**src/rtl/alu16_op_sequencer.sv**
```systemverilog
`default_nettype none
// ============================================================================
// Module   : alu16_op_sequencer
// Brief    : Command-driven master for the 16-bit ALU bus with programmable
//            settle time, carry chaining and a FWFT response FIFO.
// Revision : 1.0 - initial release
// ============================================================================
module alu16_op_sequencer #(
    parameter int SETTLE_CYCLES = 1,
    parameter int RSP_DEPTH     = 4
) (
    input  logic        clk,
    input  logic        rst,
    input  logic        cmd_valid,
    output logic        cmd_ready,
    input  logic [15:0] cmd_a,
    input  logic [15:0] cmd_b,
    input  logic [3:0]  cmd_op,
    input  logic        cmd_mode,
    input  logic        cmd_cin,
    input  logic        cmd_chain,
    output logic [15:0] operand_a,
    output logic [15:0] operand_b,
    output logic [3:0]  opcode,
    output logic        mode,
    output logic        carry_in,
    input  logic [15:0] result,
    input  logic        carry_out,
    input  logic        nBo,
    input  logic        nGo,
    output logic        rsp_valid,
    input  logic        rsp_ready,
    output logic [15:0] rsp_result,
    output logic        rsp_cout,
    output logic        rsp_nbo,
    output logic        rsp_ngo,
    output logic        busy
);

    localparam int              c_ptr_w       = (RSP_DEPTH > 1) ? $clog2(RSP_DEPTH) : 1;
    localparam int              c_cnt_w       = c_ptr_w + 1;
    localparam logic [c_cnt_w-1:0] c_depth    = c_cnt_w'(RSP_DEPTH);
    localparam logic [3:0]      c_settle_init = 4'(SETTLE_CYCLES - 1);

    localparam logic [0:0]      c_st_idle     = 1'b0;
    localparam logic [0:0]      c_st_wait     = 1'b1;

    logic [0:0]         r_state;
    logic [3:0]         r_settle_cnt;
    logic               r_carry_q;

    logic [18:0]        r_mem [RSP_DEPTH];
    logic [c_ptr_w-1:0] r_wr_ptr;
    logic [c_ptr_w-1:0] r_rd_ptr;
    logic [c_cnt_w-1:0] r_count;

    logic               w_accept;
    logic               w_capture;
    logic               w_pop;

    // Accept only with a free slot, so a later capture can never overflow.
    assign cmd_ready = !rst && (r_state == c_st_idle) && (r_count < c_depth);
    assign w_accept  = cmd_valid && cmd_ready;
    assign w_capture = (r_state == c_st_wait) && (r_settle_cnt == 4'd0);
    assign rsp_valid = (r_count != '0);
    assign w_pop     = rsp_valid && rsp_ready;
    assign busy      = (r_state == c_st_wait);

    always_ff @(posedge clk) begin
        if (rst) begin
            r_state      <= c_st_idle;
            r_settle_cnt <= 4'd0;
            r_carry_q    <= 1'b0;
            operand_a    <= 16'd0;
            operand_b    <= 16'd0;
            opcode       <= 4'd0;
            mode         <= 1'b0;
            carry_in     <= 1'b0;
        end else begin
            case (r_state)
                c_st_idle: begin
                    if (w_accept) begin
                        operand_a    <= cmd_a;
                        operand_b    <= cmd_b;
                        opcode       <= cmd_op;
                        mode         <= cmd_mode;
                        carry_in     <= cmd_chain ? r_carry_q : cmd_cin;
                        r_settle_cnt <= c_settle_init;
                        r_state      <= c_st_wait;
                    end
                end
                c_st_wait: begin
                    if (r_settle_cnt != 4'd0) begin
                        r_settle_cnt <= r_settle_cnt - 4'd1;
                    end else begin
                        r_carry_q <= carry_out;
                        r_state   <= c_st_idle;
                    end
                end
                default: r_state <= c_st_idle;
            endcase
        end
    end

    always_ff @(posedge clk) begin
        if (rst) begin
            r_wr_ptr <= '0;
            r_rd_ptr <= '0;
            r_count  <= '0;
        end else begin
            if (w_capture) begin
                r_wr_ptr <= r_wr_ptr + c_ptr_w'(1);
            end
            if (w_pop) begin
                r_rd_ptr <= r_rd_ptr + c_ptr_w'(1);
            end
            case ({w_capture, w_pop})
                2'b10:   r_count <= r_count + c_cnt_w'(1);
                2'b01:   r_count <= r_count - c_cnt_w'(1);
                default: r_count <= r_count;
            endcase
        end
    end

    // Storage needs no reset: an entry is only visible once the count covers it.
    always_ff @(posedge clk) begin
        if (w_capture && !rst) begin
            r_mem[r_wr_ptr] <= {result, carry_out, nBo, nGo};
        end
    end

    assign {rsp_result, rsp_cout, rsp_nbo, rsp_ngo} = r_mem[r_rd_ptr];

endmodule
`default_nettype wire

```
**config.mk**
```make
export PLATFORM = ihp-sg13g2
export DESIGN_NAME = alu16_op_sequencer
export DESIGN_NICKNAME = d
export VERILOG_FILES = /design/src/rtl/alu16_op_sequencer.sv
export SDC_FILE = /design/constraint.sdc
export NUM_CORES = 1
export LEC_CHECK = 0
export BUFFER_PORTS_ARGS = -buffer_cell sg13g2_buf_2
export CAP_MARGIN = 10
export CELL_PAD_IN_SITES_DETAIL_PLACEMENT = 1
export CELL_PAD_IN_SITES_GLOBAL_PLACEMENT = 1
export CORE_MARGIN = 20
export CORE_UTILIZATION = 45
export CTS_CLUSTER_SIZE = 8
export DETAILED_ROUTE_END_ITERATION = 7
export PLACE_DENSITY_LB_ADDON = 0.1
export SLEW_MARGIN = 40
export SYNTH_ARGS = -nofsm -noshare
export SYNTH_HDL_FRONTEND = slang
export SYNTH_SLANG_ARGS = --single-unit
```
**constraint.sdc**
```tcl
create_clock -name clk -period 2.5 [get_ports clk]
set_input_delay 0.125 -clock clk [delete_from_list [all_inputs] [get_ports clk]]
set_output_delay 0.125 -clock clk [all_outputs]
set_load 0.05 [all_outputs]
```
**ihp-sg13g2_excerpts/config.mk**
```make
# Some lines of ihp-sg13g2/config.mk
# The design's config.mk overrides what is set with ?=.
export DONT_USE_CELLS += \
sg13g2_lgcp_1 \
sg13g2_sighold \
sg13g2_slgcp_1 \
sg13g2_dfrbp_2
export MIN_ROUTING_LAYER    ?= Metal2
export MAX_ROUTING_LAYER    ?= Metal5
```
**ihp-sg13g2_excerpts/tech.lef**
```lef
# Some lines of ihp-sg13g2/lef/sg13g2_tech.lef
LAYER Metal2
  TYPE ROUTING ;
  DIRECTION VERTICAL ;
  PITCH 0.48 ;
  WIDTH 0.20 ;
END Metal2
LAYER Metal3
  TYPE ROUTING ;
  DIRECTION HORIZONTAL ;
  PITCH 0.42 ;
  WIDTH 0.20 ;
END Metal3
LAYER Metal4
  TYPE ROUTING ;
  DIRECTION VERTICAL ;
  PITCH 0.48 ;
  WIDTH 0.20 ;
END Metal4
LAYER Metal5
  TYPE ROUTING ;
  DIRECTION HORIZONTAL ;
  PITCH 0.42 ;
  WIDTH 0.20 ;
END Metal5
# Some lines of ihp-sg13g2/lef/sg13g2_stdcell.lef
SITE CoreSite
  CLASS CORE ;
  SIZE 0.48 BY 3.78 ;
END CoreSite
```
**ihp-sg13g2_excerpts/setRC.tcl**
```tcl
# Some lines of ihp-sg13g2/setRC.tcl
# Resistance in kohm and capacitance in pF, per um of wire. Final timing uses extracted values instead.
set_layer_rc -layer Metal2 -resistance 2.53519E-03 -capacitance 1.69121E-04
set_layer_rc -layer Metal3 -resistance 1.54329E-03 -capacitance 1.82832E-04
set_layer_rc -layer Metal4 -resistance 6.31424E-04 -capacitance 1.66454E-04
set_layer_rc -layer Metal5 -resistance 6.84051E-04 -capacitance 8.57431E-05
set_wire_rc -signal -resistance 2.07259E-03 -capacitance 1.73072E-04
set_wire_rc -clock -resistance 2.48603E-03 -capacitance 1.44812E-04
```
**ihp-sg13g2_excerpts/cells.lib**
```liberty
/* An excerpt, not the whole library; the values are those that the flow read. Cells: for some kinds
   of gate, the type with the most total area after synthesis of the first run. It also covers part
   of the worst setup path after layout of the first run. Delay tables are given for some arcs of
   that path. The other tables are samples, cut to their first index points. Everything else is left
   out. */
/* ihp-sg13g2/lib/sg13g2_stdcell_typ_1p20V_25C.lib */
library (sg13g2_stdcell_typ_1p20V_25C) {
  delay_model : table_lookup;
  capacitive_load_unit (1,pf);
  leakage_power_unit : "1pW";
  time_unit : "1ns";
  voltage_unit : "1V";
  nom_temperature : 25;
  nom_voltage : 1.2;
  operating_conditions (sg13g2_stdcell_typ_1p20V_25C) {
    process : 1;
    temperature : 25;
    voltage : 1.2;
  }
  power_lut_template (POWER_7x7ds1) {
    variable_1 : input_transition_time;
    variable_2 : total_output_net_capacitance;
  }
  lu_table_template (TIMING_DELAY_7x7ds1) {
    variable_1 : input_net_transition;
    variable_2 : total_output_net_capacitance;
  }
  power_lut_template (passive_POWER_7x1ds1) {
    variable_1 : input_transition_time;
  }
  cell (sg13g2_a21oi_1) {
    area : 9.072;
    cell_leakage_power : 114.477;
    pin (Y) {
      direction : "output";
      function : "!((A1*A2)+B1)";
      max_capacitance : 0.3;
    }
    pin (A1) {
      direction : "input";
      capacitance : 0.00301392;
    }
    pin (A2) {
      direction : "input";
      capacitance : 0.00304949;
    }
    pin (B1) {
      direction : "input";
      capacitance : 0.00287829;
    }
  }
  cell (sg13g2_dfrbpq_1) {
    area : 48.9888;
    cell_leakage_power : 510.516;
    pin (Q) {
      direction : "output";
      function : "IQ";
      max_capacitance : 0.3;
    }
    pin (CLK) {
      direction : "input";
      capacitance : 0.00276968;
      internal_power () {
        rise_power (passive_POWER_7x1ds1) {
          index_1 ("0.0186, 0.0966");
          values ( \
            "0.0110468, 0.0106605" \
          );
        }
      }
    }
    pin (D) {
      direction : "input";
      capacitance : 0.00141962;
    }
    pin (RESET_B) {
      direction : "input";
      capacitance : 0.00508666;
    }
    ff (IQ,IQN) {
      clear : "RESET_B'";
      clocked_on : "CLK";
      next_state : "D";
    }
  }
  cell (sg13g2_mux2_1) {
    area : 18.144;
    cell_leakage_power : 246.339;
    pin (X) {
      direction : "output";
      function : "(!S*A0)+(S*A1)";
      max_capacitance : 0.3;
      internal_power () {
        related_pin : "S";
        rise_power (POWER_7x7ds1) {
          index_1 ("0.0186, 0.0966, 0.174");
          index_2 ("0.001, 0.0234, 0.039");
          values ( \
            "0.00907677, 0.00945737, 0.00948487", \
            "0.00898543, 0.00934673, 0.00940513", \
            "0.00895423, 0.00924473, 0.00930633" \
          );
        }
      }
    }
    pin (A0) {
      direction : "input";
      capacitance : 0.00278055;
    }
    pin (A1) {
      direction : "input";
      capacitance : 0.00288461;
    }
    pin (S) {
      direction : "input";
      capacitance : 0.00505031;
    }
  }
  cell (sg13g2_nand2_1) {
    area : 7.2576;
    cell_leakage_power : 81.2456;
    pin (Y) {
      direction : "output";
      function : "!(A*B)";
      max_capacitance : 0.3;
    }
    pin (A) {
      direction : "input";
      capacitance : 0.00288593;
    }
    pin (B) {
      direction : "input";
      capacitance : 0.00297812;
    }
  }
  cell (sg13g2_nand2b_1) {
    area : 9.072;
    pin (Y) {
      direction : "output";
      function : "!(!A_N*B)";
      max_capacitance : 0.3;
      timing () {
        related_pin : "B";
        timing_sense : negative_unate;
        timing_type : combinational;
        cell_fall (TIMING_DELAY_7x7ds1) {
          index_1 ("0.0186, 0.0966, 0.174, 0.3294, 0.6408, 1.263, 2.5074");
          index_2 ("0.001, 0.0234, 0.039, 0.0648, 0.108, 0.18, 0.3");
          values ( \
            "0.0378554, 0.132506, 0.196462, 0.302053, 0.478916, 0.773413, 1.26427", \
            "0.0611691, 0.167966, 0.232847, 0.338875, 0.515902, 0.81089, 1.30158", \
            "0.0754259, 0.198831, 0.266945, 0.37446, 0.551809, 0.846785, 1.33795", \
            "0.0940075, 0.24977, 0.326231, 0.441276, 0.622631, 0.918241, 1.40941", \
            "0.118875, 0.329258, 0.423382, 0.556032, 0.754215, 1.0608, 1.55492", \
            "0.15409, 0.447406, 0.570418, 0.737968, 0.97323, 1.31611, 1.83709", \
            "0.205912, 0.609021, 0.783527, 1.00924, 1.31097, 1.72908, 2.32408" \
          );
        }
      }
    }
    pin (A_N) {
      direction : "input";
      capacitance : 0.00224218;
    }
    pin (B) {
      direction : "input";
      capacitance : 0.00302537;
    }
  }
  cell (sg13g2_or3_1) {
    area : 12.7008;
    pin (X) {
      direction : "output";
      function : "(A+B+C)";
      max_capacitance : 0.3;
      timing () {
        related_pin : "C";
        timing_sense : positive_unate;
        timing_type : combinational;
        cell_fall (TIMING_DELAY_7x7ds1) {
          index_1 ("0.0186, 0.0966, 0.174, 0.3294, 0.6408, 1.263, 2.5074");
          index_2 ("0.001, 0.0234, 0.039, 0.0648, 0.108, 0.18, 0.3");
          values ( \
            "0.11264, 0.18736, 0.225768, 0.284654, 0.381402, 0.541525, 0.807811", \
            "0.141305, 0.216676, 0.254781, 0.314059, 0.410709, 0.570823, 0.837259", \
            "0.164365, 0.241043, 0.27962, 0.339115, 0.436031, 0.596188, 0.862563", \
            "0.199386, 0.278259, 0.316905, 0.37684, 0.474305, 0.634851, 0.901166", \
            "0.247848, 0.333104, 0.372336, 0.432446, 0.529649, 0.690653, 0.957826", \
            "0.310212, 0.407046, 0.448191, 0.509213, 0.606431, 0.766258, 1.0334", \
            "0.393843, 0.510343, 0.555991, 0.619816, 0.718433, 0.879112, 1.14576" \
          );
        }
      }
    }
    pin (A) {
      direction : "input";
      capacitance : 0.00259423;
    }
    pin (B) {
      direction : "input";
      capacitance : 0.00252763;
    }
    pin (C) {
      direction : "input";
      capacitance : 0.00240308;
    }
  }
}
```
* Yosys cells after proc, flatten, opt, wreduce, memory -nomap -nowiden
Memory sizes are Yosys's and may differ from the RTL's. A register that Yosys moved wholly into a read port is not among the register bits.
Cells that the tools add are included.
** Word-level totals
- Flip-flop bits (word level) :: 51
- Memories :: 1
- Input port bits :: 62
- Output and inout port bits :: 60
- Word-level logic and storage cells :: 50
- Bits in writable memories :: 76
** Operators by class
- Mux-type cells :: 12
- $add $sub $neg :: 5
- Bitwise gates (word level) :: 2
- Equality and inequality tests :: 4
- Reduce and logical (&&, ||, !) cells :: 14
- $lt $le $gt $ge :: 1
** Memories
- r_mem :: words 4, width 19, read ports 1, clocked after memory_dff 1, write ports 1, line 52 : logic [18:0] r_mem [RSP_DEPTH];
** Operators by type and width (count)
- 4-bit two-way mux :: 2
- 4-bit one-hot mux with 2 select lines :: 1
- 1-bit logical AND :: 6
- 3-bit one-hot mux with 2 select lines :: 1
- 2-bit AND reduction :: 3
- 1-bit two-way mux :: 5
- 2-bit by 1-bit adder with 2-bit output, second input constant :: 2
- 4-bit logical NOT :: 1
- 2-bit two-way mux :: 2
- 4-bit nonzero test :: 1
- 4-bit by 1-bit subtractor with 4-bit output, second input constant :: 1
- 3-bit by 1-bit adder with 3-bit output, second input constant :: 1
- 3-bit less-than comparator, second input constant :: 1
- 3-bit nonzero test :: 1
- 3-bit by 1-bit subtractor with 3-bit output, second input constant :: 1
- 2-bit by 1-bit equality test with 1-bit output, second input constant :: 1
- 2-bit equality test, second input constant :: 1
- 2-bit by 1-bit inequality test with 1-bit output, second input constant :: 1
- 2-bit inequality test, second input constant :: 1
- 1-bit inverter :: 2
- 1-bit one-hot mux with 2 select lines :: 1
- 2-bit nonzero test :: 1
- 1-bit logical NOT :: 1

* Depth between registers and ports, before layout
Gate-level depths: netlist of the first run.
- Word-level depth :: 6
- Depth in mapped cells :: 8
- Mapped depth without buffers :: 5

* Worst setup path before layout of the first run
No wires, ideal clock.
- Path type :: flip-flop to flip-flop
- Start :: reg r_state (netlist: busy)
- End :: reg operand_a[11]
- Stages on the path, launching flop included :: 8
- Slack :: 855 ps
- Setup time :: 126 ps
- Clock period less this slack :: 1645 ps
- Path buffers :: 3
- Data required time :: 2374 ps
- Arrival :: 1518 ps
- Cells stage by stage :: dfrbpq_1 > nor3_1 > and2_1 > buf_2 > buf_4 > buf_2 > nand2_1 > a21oi_1
** Between the ends
- Word-level cells in the longest chain between the ends :: 5
** RTL lines
- start, declared :: line 48 : logic [0:0] r_state;
- start signal, assigned :: line 71 : r_state <= c_st_idle;
- start signal, assigned :: line 89 : r_state <= c_st_wait;
- start signal, assigned :: line 97 : r_state <= c_st_idle;
- 1-bit inverter
- 1-bit logical AND (2 in series) :: line 62 : assign cmd_ready = !rst && (r_state == c_st_idle) && (r_count < c_depth);
- named net cmd_ready :: line 15 : output logic cmd_ready,
- 1-bit logical AND :: line 63 : assign w_accept = cmd_valid && cmd_ready;
- 2-bit AND reduction (no line)
- end signal, assigned :: line 83 : operand_a <= cmd_a;
- end, declared :: line 22 : output logic [15:0] operand_a,
The timed path passes the listed nets, and every way through them passes these cells.
A chain may end at the register's enable or synchronous reset.

* Worst setup path after layout of the first run
- Start :: reg r_state (netlist: busy)
- End :: mem r_mem[0][16]
** Between the ends
- Word-level cells in the longest chain between the ends :: 4
** RTL lines
- 1-bit logical AND :: line 64 : assign w_capture = (r_state == c_st_wait) && (r_settle_cnt == 4'd0);
- 1-bit logical AND :: line 127 : if (w_capture && !rst) begin
- 1-bit two-way mux :: line 127
- 1-bit two-way mux (implied by the code) :: line 128 : r_mem[r_wr_ptr] <= {result, carry_out, nBo, nGo};
- end, declared :: line 52
Every way passes these cells.

* Use of the excerpt's cells after synthesis of the first run
** Instances and area
- dfrbpq_1 :: count 129, area of all instances 6319.6 um2
- mux2_1 :: count 60, area of all instances 1088.6 um2
- nand2_1 :: count 79, area of all instances 573.4 um2
- a21oi_1 :: count 44, area of all instances 399.2 um2
- nand2b_1 :: count 4, area of all instances 36.3 um2
- or3_1 :: count 1, area of all instances 12.7 um2
- types not in the excerpt (27) :: count 120, area of all instances 2092.0 um2
- all cells :: count 437, area of all instances 10521.7 um2

* Cell delays on the worst setup path of the routed design of the first run
With extracted wires. A load is pins plus wire; the timer also models wire resistance, so a delay can differ from the table's value at that load.
** Launch
- Path type :: flip-flop to flip-flop
- Clock arrival at the launching flip-flop :: 0.3656 ns
** Arc by arc
- dfrbpq_1 :: arc CLK->Q, transitions rise->rise, wire delay to the input 0.0000 ns, input slew 0.0241 ns, output load 0.0210 pF, cell delay 0.2171 ns, arrival at the output 0.5827 ns
- nand2b_1 :: arc B->Y, transitions rise->fall, wire delay to the input 0.0003 ns, input slew 0.0924 ns, output load 0.0291 pF, cell delay 0.1895 ns, arrival at the output 0.7725 ns
- or3_1 :: arc C->X, transitions fall->fall, wire delay to the input 0.0003 ns, input slew 0.1761 ns, output load 0.0172 pF, cell delay 0.2203 ns, arrival at the output 0.9931 ns
- nor4_2 :: arc D->Y, transitions fall->rise, wire delay to the input 0.0003 ns, input slew 0.0801 ns, output load 0.0599 pF, cell delay 0.4371 ns, arrival at the output 1.4305 ns
- buf_1 :: arc A->X, transitions rise->rise, wire delay to the input 0.0007 ns, input slew 0.5400 ns, output load 0.0551 pF, cell delay 0.3214 ns, arrival at the output 1.7526 ns
- mux2_1 :: arc S->X, transitions rise->fall, wire delay to the input 0.0005 ns, input slew 0.2300 ns, output load 0.0048 pF, cell delay 0.2155 ns, arrival at the output 1.9686 ns
** End of the path
- Arrival :: 1.9686 ns
- Data required time :: 2.7436 ns
- Slack :: 0.7749 ns

==> results of run 1 <==
-- placed cells by master, fill, tap and decap left out, types with 3 or more instances in the layout --
cell type | synthesis | layout
sg13g2_a21oi_1 | 44 | 44
sg13g2_buf_1 | 15 | 32
sg13g2_buf_16 | 3 | 16
sg13g2_buf_2 | 4 | 123
sg13g2_buf_8 | 8 | 33
sg13g2_dfrbpq_1 | 129 | 129
sg13g2_dlygate4sd3_1 | 0 | 58
sg13g2_inv_1 | 6 | 7
sg13g2_mux2_1 | 60 | 60
sg13g2_mux2_2 | 17 | 17
sg13g2_mux4_1 | 19 | 19
sg13g2_nand2_1 | 79 | 79
sg13g2_nand2b_1 | 4 | 4
sg13g2_nand3_1 | 3 | 3
sg13g2_nand3b_1 | 3 | 3
sg13g2_nor2_1 | 10 | 10
sg13g2_nor3_1 | 5 | 5
sg13g2_nor4_1 | 3 | 3
sg13g2_tiehi | 1 | 129
-- cell type report --
class / count / area [µm²]
fillers: 1269 / 7750
repair buffers: 213 / 2300
inverters: 6 / 32.7
multi-input cells: 269 / 3660
tie cells: 129 / 936
clock buffers: 49 / 1500
flip-flops and latches: 129 / 6320
clock inverters: 1 / 5.44
-- worst max-delay path: stages, from the launching register on --
cell             delay [ns]
sg13g2_dfrbpq_1        0.22
sg13g2_nand2b_1        0.19
sg13g2_or3_1           0.22
sg13g2_nor4_2          0.44
sg13g2_buf_1           0.32
sg13g2_mux2_1          0.22
-- layer usage --
metal | part of all wire [%] | routed length [µm] | global-route usage, % | up-vias
Metal2 | 56 | 12700 | 22.1 | 1994
Metal3 | 42 | 9420 | 12.4 | 60
Metal4 | 1.7 | 382 | 0.193 | 0
Metal5 | 0 | 0 | 0 | -
Metal1 | - | - | - | 2241
-- cell families after synthesis --
family | Yosys count | share of synthesized area [%]
AOI/OAI and AO/OA | 49 | 4.35
xor gates and xnor gates | 4 | 0.552
buffers and inverters | 38 | 5.05
DFF | 129 | 60.1
muxes | 96 | 20.5
other | 1 | 0.0690
and+or+nand+nor | 120 | 9.47
-- Yosys cell counts (4+ instances only) --
library cell     instances
sg13g2_a21oi_1          44
sg13g2_inv_1             6
sg13g2_buf_1            15
sg13g2_buf_2             4
sg13g2_mux2_1           60
sg13g2_nor3_1            5
sg13g2_nand2b_1          4
sg13g2_mux2_2           17
sg13g2_nand2_1          79
sg13g2_dfrbpq_1        129
sg13g2_nor2_1           10
sg13g2_buf_8             8
sg13g2_mux4_1           19
-- final timing paths --
check | slack [ns] | start | end
worst max-delay path | 0.77 | busy | r_mem[0][16]
worst min-delay path | 0.02 | rst | r_count[1]
worst max register to register | 0.77 | busy | r_mem[0][16]
worst min register to register | 0.30 | operand_b[13] | operand_b[13]
-- what timing repair did --
action,in CTS,in global routing
setup buffers,0,0
hold buffers,58,0
endpoints found under the hold margin,113,0
-- sequential cells by signal, summed over array words and instances, names as in the netlist, named ones only --
| signal | flops |
|---|---|
| mode | 1 |
| opcode | 4 |
| r_rd_ptr | 2 |
| operand_b | 16 |
| carry_in | 1 |
| r_settle_cnt | 4 |
| r_carry_q | 1 |
| r_count | 3 |
| busy | 1 |
| r_wr_ptr | 2 |
| operand_a | 16 |
| r_mem | 76 |
-- power breakdown --
part | total, mW | switching (mW) | internal (mW)
combinational | 1.08 | 0.563 | 0.515
sequential | 3.47 | 0.149 | 3.32
clock | 2.65 | 0.754 | 1.89
total | 7.20 | 1.47 | 5.73
-- per-stage QoR --
| step | worst slack (ns) | utilization, % |
|---|---|---|
| 2_1_floorplan | 0.855 | - |
| 3_3_place_gp | 0.859 | 54.7 |
| 3_5_place_dp | 0.771 | 54.7 |
| 4_1_cts | 0.764 | 65.6 |
| 5_1_grt | 0.635 | 65.6 |
| 6_report | 0.775 | 65.6 |
==> out/results.ini, run 1 <==
[final_layout]
finish.cell_count_without_fillers = 796
design.final.nets = 859
finish.instance_area_mm2 = 0.0148
diode_insertion_count_for_antenna_repair = 0
final_layout_size_suffix_gt1_share_pct = 24.1
area_growth_pct = 40.2

[floorplanning]
floorplan.initialDensity_pct = 46.8
tap-cell-count = 0
std_cell_rows = 39
chipWidth_um = 193
die_area_mm2 = 0.0372
die_height_um = 193
floorplan.core_area_mm2 = 0.0225
design.portCount = 122

[logic_synthesis]
ys.flop_type = sg13g2_dfrbpq_1
syn-mean-instance-area_um2 = 24.1
synth_area_leaders = sg13g2_dfrbpq_1 60%, sg13g2_mux2_1 10%, sg13g2_mux4_1 6.9%
synth.top_cell.area_share_pct = 60.1
synth_largest_area_cell = sg13g2_dfrbpq_1
synthesis.area_mm2 = 0.0105
ys_ff_latch = 129
synthDistinctLibCells = 33
sequential_to_total_area_share_from_yosys_stat_pct = 60.1
yosys_warnings = 1
syn-instance-count = 437

[grt]
globalRouteOverflowTotal = 0
global_route.usage.total_pct = 8.38
via_count_of_the_first_global_routing_pass = 4868
wire_length_of_the_first_global_routing_pass_um = 34800
grt_max_degree = 17
number_of_antenna_violations_at_the_first_check_in_global_routing = 0

[run]
timing.max_cap.violations = 0

[routing]
finalWirelength_um = 22500
routedWlPerCell_um = 28.3
ant_nets = 0
vias = 4295
vias_per_cell = 5.40
firstDrtPassIters = 4
drt_iter0_drc = 201
drt_drc_violations_left = 0

[power]
powerDensity_mw_per_mm2 = 488
finalPower_mw = 7.20
irDropWorstVdd_uv = 3060
p_leak_nw = 536

[sta]
max_freq_mhz = 580
hold-worst-slack_ns = 0.0221
transition_time_at_the_pin_with_the_least_slew_margin_ns = 0.540
report.final.hold_viol_count = 0
final-max-slew-violation-count = 0
unrepaired_setup_endpoints_after_global_routing = no
relSlewSlack_pct = 78.5
fanout_violations = 1
min_period_over_period_pct = 69.0
finalCriticalPeriod_ns = 1.73
clock_skew_ns = 0.00785
tns_ns = 0
number_of_endpoints_failing_setup_at_the_final_stage = 0

[setup_path]
rr_worst_depth = 5
arrival_ns = 1.97
startpoint_type = register
endpoint_kind = register
worst-path-max-fanout = 8
worst-endpoint-required_ns = 2.74
critical_path_class = register to register

[worst_hold_path]
hold_path_class = input port to register
min_delay_path_depth = 3

[clocking]
tritoncts = done
cts_max_path_buffers = 3
tritoncts_num_sinks = 129
tritoncts.num_buffers = 49
clk_transition_reported_paths_ns = 0.02
post_cts.resized_instances = 0
cts-root-buf = sg13g2_buf_8
htreeDepth = 5
insertion_delay_of_the_later_clocked_pin_in_the_worst_skew_pair_ns = 0.37

[place]
numPlacedInstances = 688
count_of_input_and_output_buffers = 121
globalplace.congestion = 0.578
area_of_placed_instances_mm2 = 0.0123
hpwlAfterDp_um = 15800

[run_status]
failed_checks = fanout limit
status = complete, but fails checks

Note: power is estimated with default switching activity, not from simulation.
==> inputs of run 2 (changes only) <==
--- a/config.mk
+++ b/config.mk
@@ -5,12 +5,13 @@
 export SDC_FILE = /design/constraint.sdc
 export NUM_CORES = 1
 export LEC_CHECK = 0
+export ABC_AREA = 1
 export BUFFER_PORTS_ARGS = -buffer_cell sg13g2_buf_2
 export CAP_MARGIN = 10
 export CELL_PAD_IN_SITES_DETAIL_PLACEMENT = 1
 export CELL_PAD_IN_SITES_GLOBAL_PLACEMENT = 1
 export CORE_MARGIN = 20
-export CORE_UTILIZATION = 45
+export CORE_UTILIZATION = 44
 export CTS_CLUSTER_SIZE = 8
 export DETAILED_ROUTE_END_ITERATION = 7
 export PLACE_DENSITY_LB_ADDON = 0.1
==> constraint.sdc (replaced) <==
create_clock -name clk -period 1.7 [get_ports clk]
set_input_delay 0.085 -clock clk [delete_from_list [all_inputs] [get_ports clk]]
set_output_delay 0.085 -clock clk [all_outputs]
set_load 0.05 [all_outputs]
==> run 2 against run 1 <==
The run still ends with fanout limit unresolved. Clock skew fell by 0.0027 ns. Register-to-register slack got worse by 0.54 ns. Wire length rose by 24%. Sequential share of layout area fell by 1.1 points. Critical endpoint is now rsp_result[12]. Largest power group unchanged.
==> out/results.ini, run 2 <==
[run_status]
status = complete, but fails checks
failed_checks = fanout limit

[floorplanning]
floorplan.core_area_mm2 = 0.0234  ; +4.2%
design.portCount = 122  ; unchanged
die_height_um = 195  ; +1.3%
floorplan.initialDensity_pct = 45.4  ; -1.4 points
die_area_mm2 = 0.0382  ; +2.7%
std_cell_rows = 40  ; +2.6%
tap-cell-count = 0  ; unchanged
chipWidth_um = 195  ; +1.3%

[sta]
number_of_endpoints_failing_setup_at_the_final_stage = 0  ; unchanged
transition_time_at_the_pin_with_the_least_slew_margin_ns = 0.378  ; -0.162 ns
min_period_over_period_pct = 91.1
unrepaired_setup_endpoints_after_global_routing = no
clock_skew_ns = 0.00513  ; -0.00272 ns
final-max-slew-violation-count = 0  ; unchanged
hold-worst-slack_ns = 0.0367  ; +0.0146 ns
relSlewSlack_pct = 84.9  ; +6.5 points
fanout_violations = 1  ; unchanged
finalCriticalPeriod_ns = 1.55
layout_setup_ws_ns = 0.152  ; -0.623 ns
tns_ns = 0  ; unchanged
max_freq_mhz = 646
report.final.hold_viol_count = 0  ; unchanged

[final_layout]
mostFrequentLayoutCells = 129 x sg13g2_dfrbpq_1, 129 x sg13g2_tiehi, 128 x sg13g2_buf_2
registers.top_by_ff_count = r_mem
diode_insertion_count_for_antenna_repair = 0  ; unchanged
final_layout_size_suffix_gt1_share_pct = 21.5  ; -2.6 points
largest_reg_flops = 76  ; unchanged
finish.cell_count_without_fillers = 1009  ; +27%
finish.instance_area_mm2 = 0.0151  ; +2.6%
area_growth_pct = 42.4
layout_top_registers = r_mem: 76 flops, operand_a: 16 flops, operand_b: 16 flops
finish.utilization_pct = 64.6  ; -0.98 points
design.final.nets = 1072  ; +25%

[setup_path]
endpoint_kind = primary output
worst-endpoint-required_ns = 1.62  ; -1.12 ns
worst-path-max-fanout = 8  ; unchanged
startpoint_type = register
critical_path_class = register to primary output
arrival_ns = 1.46  ; -0.51 ns

[logic_synthesis]
syn-mean-instance-area_um2 = 16.9  ; -30%
synthesis.area_mm2 = 0.0106  ; +1.1%
synth_area_leaders = sg13g2_dfrbpq_1 59%, sg13g2_o21ai_1 10%, sg13g2_a21oi_1 7.2%
yosys_warnings = 1  ; unchanged
sequential_to_total_area_share_from_yosys_stat_pct = 59.4  ; -0.65 points
synth.top_cells.by_count = 129 x sg13g2_dfrbpq_1, 118 x sg13g2_o21ai_1, 101 x sg13g2_nand2_1
synthDistinctLibCells = 22  ; -33%
ys.flop_type = sg13g2_dfrbpq_1
synth.top_cell.area_share_pct = 59.4  ; -0.65 points
synth_largest_area_cell = sg13g2_dfrbpq_1
ys_ff_latch = 129  ; unchanged
syn-instance-count = 629  ; +44%
synth.most_common_cell = sg13g2_dfrbpq_1

[power]
finalPower_mw = 11.3  ; +58%
p_leak_nw = 524  ; -2.1%
powerDensity_mw_per_mm2 = 750  ; +54%
irDropWorstVdd_uv = 23800  ; +680%

[run]
timing.max_cap.violations = 0  ; unchanged

[place]
place_ws_ns = 0.208  ; -0.563 ns
globalplace.congestion = 0.622  ; +7.6%
hpwlAfterDp_um = 19100  ; +21%
numPlacedInstances = 900  ; +31%
area_of_placed_instances_mm2 = 0.0127  ; +3.0%
count_of_input_and_output_buffers = 121  ; unchanged

[routing]
routedWlPerCell_um = 27.6  ; -2.2%
vias_per_cell = 5.49  ; +1.7%
drt_iter0_drc = 290  ; +44%
vias = 5535  ; +29%
drt_drc_violations_left = 0  ; unchanged
ant_nets = 0  ; unchanged
firstDrtPassIters = 4  ; unchanged
finalWirelength_um = 27900  ; +24%

[worst_hold_path]
hold_path_class = input port to register

[clocking]
tritoncts_num_sinks = 129  ; unchanged
postCtsSetupBuffers = 0  ; unchanged
insertion_delay_of_the_later_clocked_pin_in_the_worst_skew_pair_ns = 0.37  ; about the same
tritoncts = done
cts_max_path_buffers = 3  ; unchanged
cts-root-buf = sg13g2_buf_8
clk_transition_reported_paths_ns = 0.02  ; about the same
htreeDepth = 5  ; unchanged
tritoncts.num_buffers = 49  ; unchanged

[grt]
number_of_antenna_violations_at_the_first_check_in_global_routing = 0  ; unchanged
globalRouteOverflowTotal = 0  ; unchanged
wire_length_of_the_first_global_routing_pass_um = 42700  ; +23%
grt_max_degree = 17  ; unchanged
via_count_of_the_first_global_routing_pass = 5919  ; +22%
global_route.usage.total_pct = 9.83  ; +1.4 points

## run 2: cell types whose count changed after synthesis, moves of 17 or more
cell / previous run / this run
sg13g2_inv_1: 6 / 68
sg13g2_mux4_1: 19 / 0
sg13g2_a22oi_1: 0 / 19
sg13g2_nand2_1: 79 / 101
sg13g2_mux2_2: 17 / 0
sg13g2_nand2_2: 0 / 31
sg13g2_a21oi_1: 44 / 84
sg13g2_mux2_1: 60 / 0
sg13g2_o21ai_1: 2 / 118
## run 2: timing repair
| action | in CTS | in global routing |
|---|---|---|
| gates resized for setup | 0 | 1 |
| hold endpoints to repair | 115 | 0 |
| setup endpoints to repair | 0 | 5 |
| hold buffers | 59 | 0 |
## run 2: cell type report
class                      count  area, µm²
clock buffer                  49       1500
clock inverter                 1       5.44
fill                        1536       8300
inverter                      69        379
multi-input combinational    388       3430
sequential                   129       6320
tie                          129        936
timing repair buffer         244       2570
## run 2: per-layer routing
metal / up-vias / track usage [%] / routed length (µm) / part of all wire [%]
Metal2: 2578 / 26.8 / 16100 / 58
Metal4: 6 / 0.647 / 1100 / 3.9
Metal5: - / 0 / 38 / 0.14
Metal3: 135 / 13.5 / 10600 / 38
Metal1: 2816 / - / - / -
## run 2: kinds of logic (layout without fill, tap and decap cells)
logic type             count (synthesis)  in the layout  synth area share, %
AO/OA/AOI/OAI                        221            221                 19.2
other                                  1            129               0.0682
buffers and inverters                111            363                 8.27
flip-flops                           129            129                 59.4
XOR/XNOR                               3              3                0.409
AND/OR/NAND/NOR                      164            164                 12.7
## run 2: path summary, 6_finish.rpt
path              startpoint         endpoint  slack, ns  depth (start not counted)
min reg2reg     operand_b[8]     operand_b[8]       0.29                          2
max                 register   rsp_result[12]       0.15                          5
max reg2reg  r_settle_cnt[0]     r_mem[3][16]       0.23                          7
min                cmd_valid  r_settle_cnt[3]       0.04                          4
## run 2: power by group
group          total (mW)  switching [mW]  internal (mW)
Combinational        2.29            1.58          0.708
Clock                3.92            1.13           2.79
Sequential           5.14           0.249           4.89
Total                11.3            2.96           8.39
## run 2: critical path, cell delays in order, from the launching register on
cell,delay (ns)
sg13g2_dfrbpq_1,0.27
sg13g2_buf_1,0.23
sg13g2_buf_1,0.18
sg13g2_a21oi_1,0.10
sg13g2_a22oi_1,0.13
sg13g2_buf_2,0.19
==> inputs of run 3 (changes only) <==
--- a/config.mk
+++ b/config.mk
@@ -6,14 +6,14 @@
 export NUM_CORES = 1
 export LEC_CHECK = 0
 export ABC_AREA = 1
-export BUFFER_PORTS_ARGS = -buffer_cell sg13g2_buf_2
 export CAP_MARGIN = 10
 export CELL_PAD_IN_SITES_DETAIL_PLACEMENT = 1
 export CELL_PAD_IN_SITES_GLOBAL_PLACEMENT = 1
 export CORE_MARGIN = 20
-export CORE_UTILIZATION = 44
+export CORE_UTILIZATION = 45
 export CTS_CLUSTER_SIZE = 8
 export DETAILED_ROUTE_END_ITERATION = 7
+export DONT_BUFFER_PORTS = 1
 export PLACE_DENSITY_LB_ADDON = 0.1
 export SLEW_MARGIN = 40
 export SYNTH_ARGS = -nofsm -noshare
==> run 3 against run 2 <==
Cell area fell by 5.0%. Critical path depth unchanged. The run still ends with fanout limit unresolved. Cell count is 9.4% lower. Combinational power decreased by 6%. Critical path type unchanged. Setup slack better by 0.0015 ns. First-iteration DRC count shrank 6.9%. Worst hold slack gained 0.0074 ns. Non-clock buffer count is 95 lower. Clock power hardly changed. Clock skew hardly changed. Sequential share of layout area increased by 2.2 points. Register-to-register slack hardly changed.
==> out/results.ini, run 3 (synthesis gave the netlist of run 2 again) <==
[sta]
clock_skew_ns = 0.00531  ; +0.000175 ns
transition_time_at_the_pin_with_the_least_slew_margin_ns = 0.353  ; -0.0250 ns
hold-worst-slack_ns = 0.0441  ; +0.00744 ns
report.final.hold_viol_count = 0  ; unchanged
tns_ns = 0  ; unchanged
min_period_over_period_pct = 91.0  ; about the same
unrepaired_setup_endpoints_after_global_routing = no
layout_setup_ws_ns = 0.153  ; +0.00146 ns
final-max-slew-violation-count = 0  ; unchanged
max_freq_mhz = 646  ; about the same
finalCriticalPeriod_ns = 1.55  ; -0.00146 ns
relSlewSlack_pct = 85.9  ; +1.0 points
number_of_endpoints_failing_setup_at_the_final_stage = 0  ; unchanged
fanout_violations = 1  ; unchanged

[setup_path]
worst-path-max-fanout = 8  ; unchanged
cp_cell_sequence = inv_1 > buf_1 > nand2_1 > a22oi_1 > buf_4
startpoint_type = register
timing.rr.start = r_settle_cnt[0]
critPathSlowestCell = sg13g2_dfrbpq_1
arrival_ns = 1.46  ; about the same
rr_worst_depth = 7  ; unchanged
critical_path_class = register to primary output
endpoint_kind = primary output
crit_path_max_incr_delay_ns = 0.25  ; -0.02 ns
crit-reg2reg-capture = r_mem[1][12]
worst-endpoint-required_ns = 1.62  ; about the same
regToRegSetupSlack_ns = 0.23  ; about the same

[worst_hold_path]
min_from = rst
timing.hold.worst_endpoint = carry_in
hold_path_class = input port to register
min_delay_path_depth = 4  ; unchanged

[floorplanning]
floorplan.initialDensity_pct = 47.1  ; +1.7 points
chipWidth_um = 194  ; -0.89%
tap-cell-count = 0  ; unchanged
die_height_um = 194  ; -0.89%
std_cell_rows = 39  ; -2.5%
die_area_mm2 = 0.0375  ; -1.8%
design.portCount = 122  ; unchanged
floorplan.core_area_mm2 = 0.0226  ; -3.7%

[final_layout]
sequential_cell_area_mm2 = 0.00632  ; unchanged
layout_top_registers = r_mem: 76 flops, operand_a: 16 flops, operand_b: 16 flops
mostFrequentLayoutCells = 129 x sg13g2_dfrbpq_1, 129 x sg13g2_tiehi, 118 x sg13g2_o21ai_1
finish.utilization_pct = 63.8  ; -0.84 points
finish.cell_count_without_fillers = 914  ; -9.4%
finish.instance_area_mm2 = 0.0144  ; -5.0%
area_growth_pct = 35.3
filler_cell_count = 1420  ; -7.6%
multi_input_area_mm2 = 0.00343  ; unchanged
largest_reg_flops = 76  ; unchanged
registers.top_by_ff_count = r_mem
design.final.nets = 977  ; -8.9%
final_layout_size_suffix_gt1_share_pct = 12.0  ; -9.5 points
diode_insertion_count_for_antenna_repair = 0  ; unchanged

[grt]
grt_max_degree = 17  ; unchanged
global_route.usage.total_pct = 9.38  ; -0.44 points
wire_length_of_the_first_global_routing_pass_um = 39300  ; -8.0%
number_of_antenna_violations_at_the_first_check_in_global_routing = 0  ; unchanged
via_count_of_the_first_global_routing_pass = 5417  ; -8.5%
globalRouteOverflowTotal = 0  ; unchanged

[clocking]
cts-root-buf = sg13g2_buf_8
postCtsSetupBuffers = 0  ; unchanged
tritoncts_num_sinks = 129  ; unchanged
cts_max_path_buffers = 3  ; unchanged
tritoncts = done
htreeDepth = 5  ; unchanged
clk_transition_reported_paths_ns = 0.02  ; about the same
insertion_delay_of_the_later_clocked_pin_in_the_worst_skew_pair_ns = 0.37  ; about the same
tritoncts.num_buffers = 49  ; unchanged

[routing]
finalWirelength_um = 25500  ; -8.5%
routedWlPerCell_um = 27.9  ; +0.99%
drt_drc_violations_left = 0  ; unchanged
vias = 5136  ; -7.2%
drt_iter0_drc = 270  ; -6.9%
vias_per_cell = 5.62  ; +2.4%
firstDrtPassIters = 4  ; unchanged
ant_nets = 0  ; unchanged

[place]
area_of_placed_instances_mm2 = 0.0119  ; -6.1%
hpwlAfterDp_um = 17900  ; -6.4%
globalplace.congestion = 0.585  ; -5.9%
place_ws_ns = 0.254  ; +0.0458 ns
numPlacedInstances = 803  ; -11%
count_of_input_and_output_buffers = 0  ; -100%

[power]
p_leak_nw = 527  ; +0.47%
finalPower_mw = 11.4  ; +0.32%
irDropWorstVdd_uv = 11500  ; -52%
powerDensity_mw_per_mm2 = 791  ; +5.6%

[run]
timing.max_cap.violations = 0  ; unchanged

[run_status]
failed_checks = fanout limit
status = complete, but fails checks

[run 3: worst max-delay path by stage]
stage | slack (ns) | end | start
after floorplan | 0.16 | operand_a[10] | busy
after CTS | 0.13 | rsp_result[5] | register
final | 0.15 | rsp_result[9] | register
after global placement | 0.35 | operand_a[15] | busy
after global routing | 0.02 | rsp_result[9] | register
after detailed placement | 0.25 | r_mem[3][11] | r_settle_cnt[0]
[run 3: metal layers]
layer	up-vias	global-route usage, %	wire (µm)
Metal5	-	0	0
Metal4	0	0.0959	731
Metal3	102	13.4	10100
Metal2	2411	25.4	14700
Metal1	2623	-	-
[run 3: critical path, delay by kind of cell (launching register included)]
family	cells	cell delay, ns
flops	1	0.25
buf+inv	3	0.58
simple gates	1	0.12
compound gates	1	0.15
[run 3: what timing repair did]
action / CTS / global route
gates resized for setup: 0 / 1
endpoints found under the hold margin: 124 / 0
setup endpoints to repair: 0 / 1
hold buffers: 60 / 0
[run 3: final cells by class]
| type | count | share of cell area, % |
|---|---|---|
| Sequential cell | 129 | 43.9 |
| Multi-Input combinational cell | 388 | 23.8 |
| Timing Repair Buffer | 149 | 12.6 |
| Clock buffer | 49 | 10.5 |
| Tie cell | 129 | 6.51 |
| Inverter | 69 | 2.62 |
| Clock inverter | 1 | 0.0378 |
[run 3: where the power goes]
| group | switching, mW | internal [mW] | total (mW) |
|---|---|---|---|
| sequential | 0.444 | 4.89 | 5.34 |
| clock | 1.11 | 2.78 | 3.89 |
| combinational | 1.36 | 0.800 | 2.16 |
| total | 2.91 | 8.48 | 11.4 |
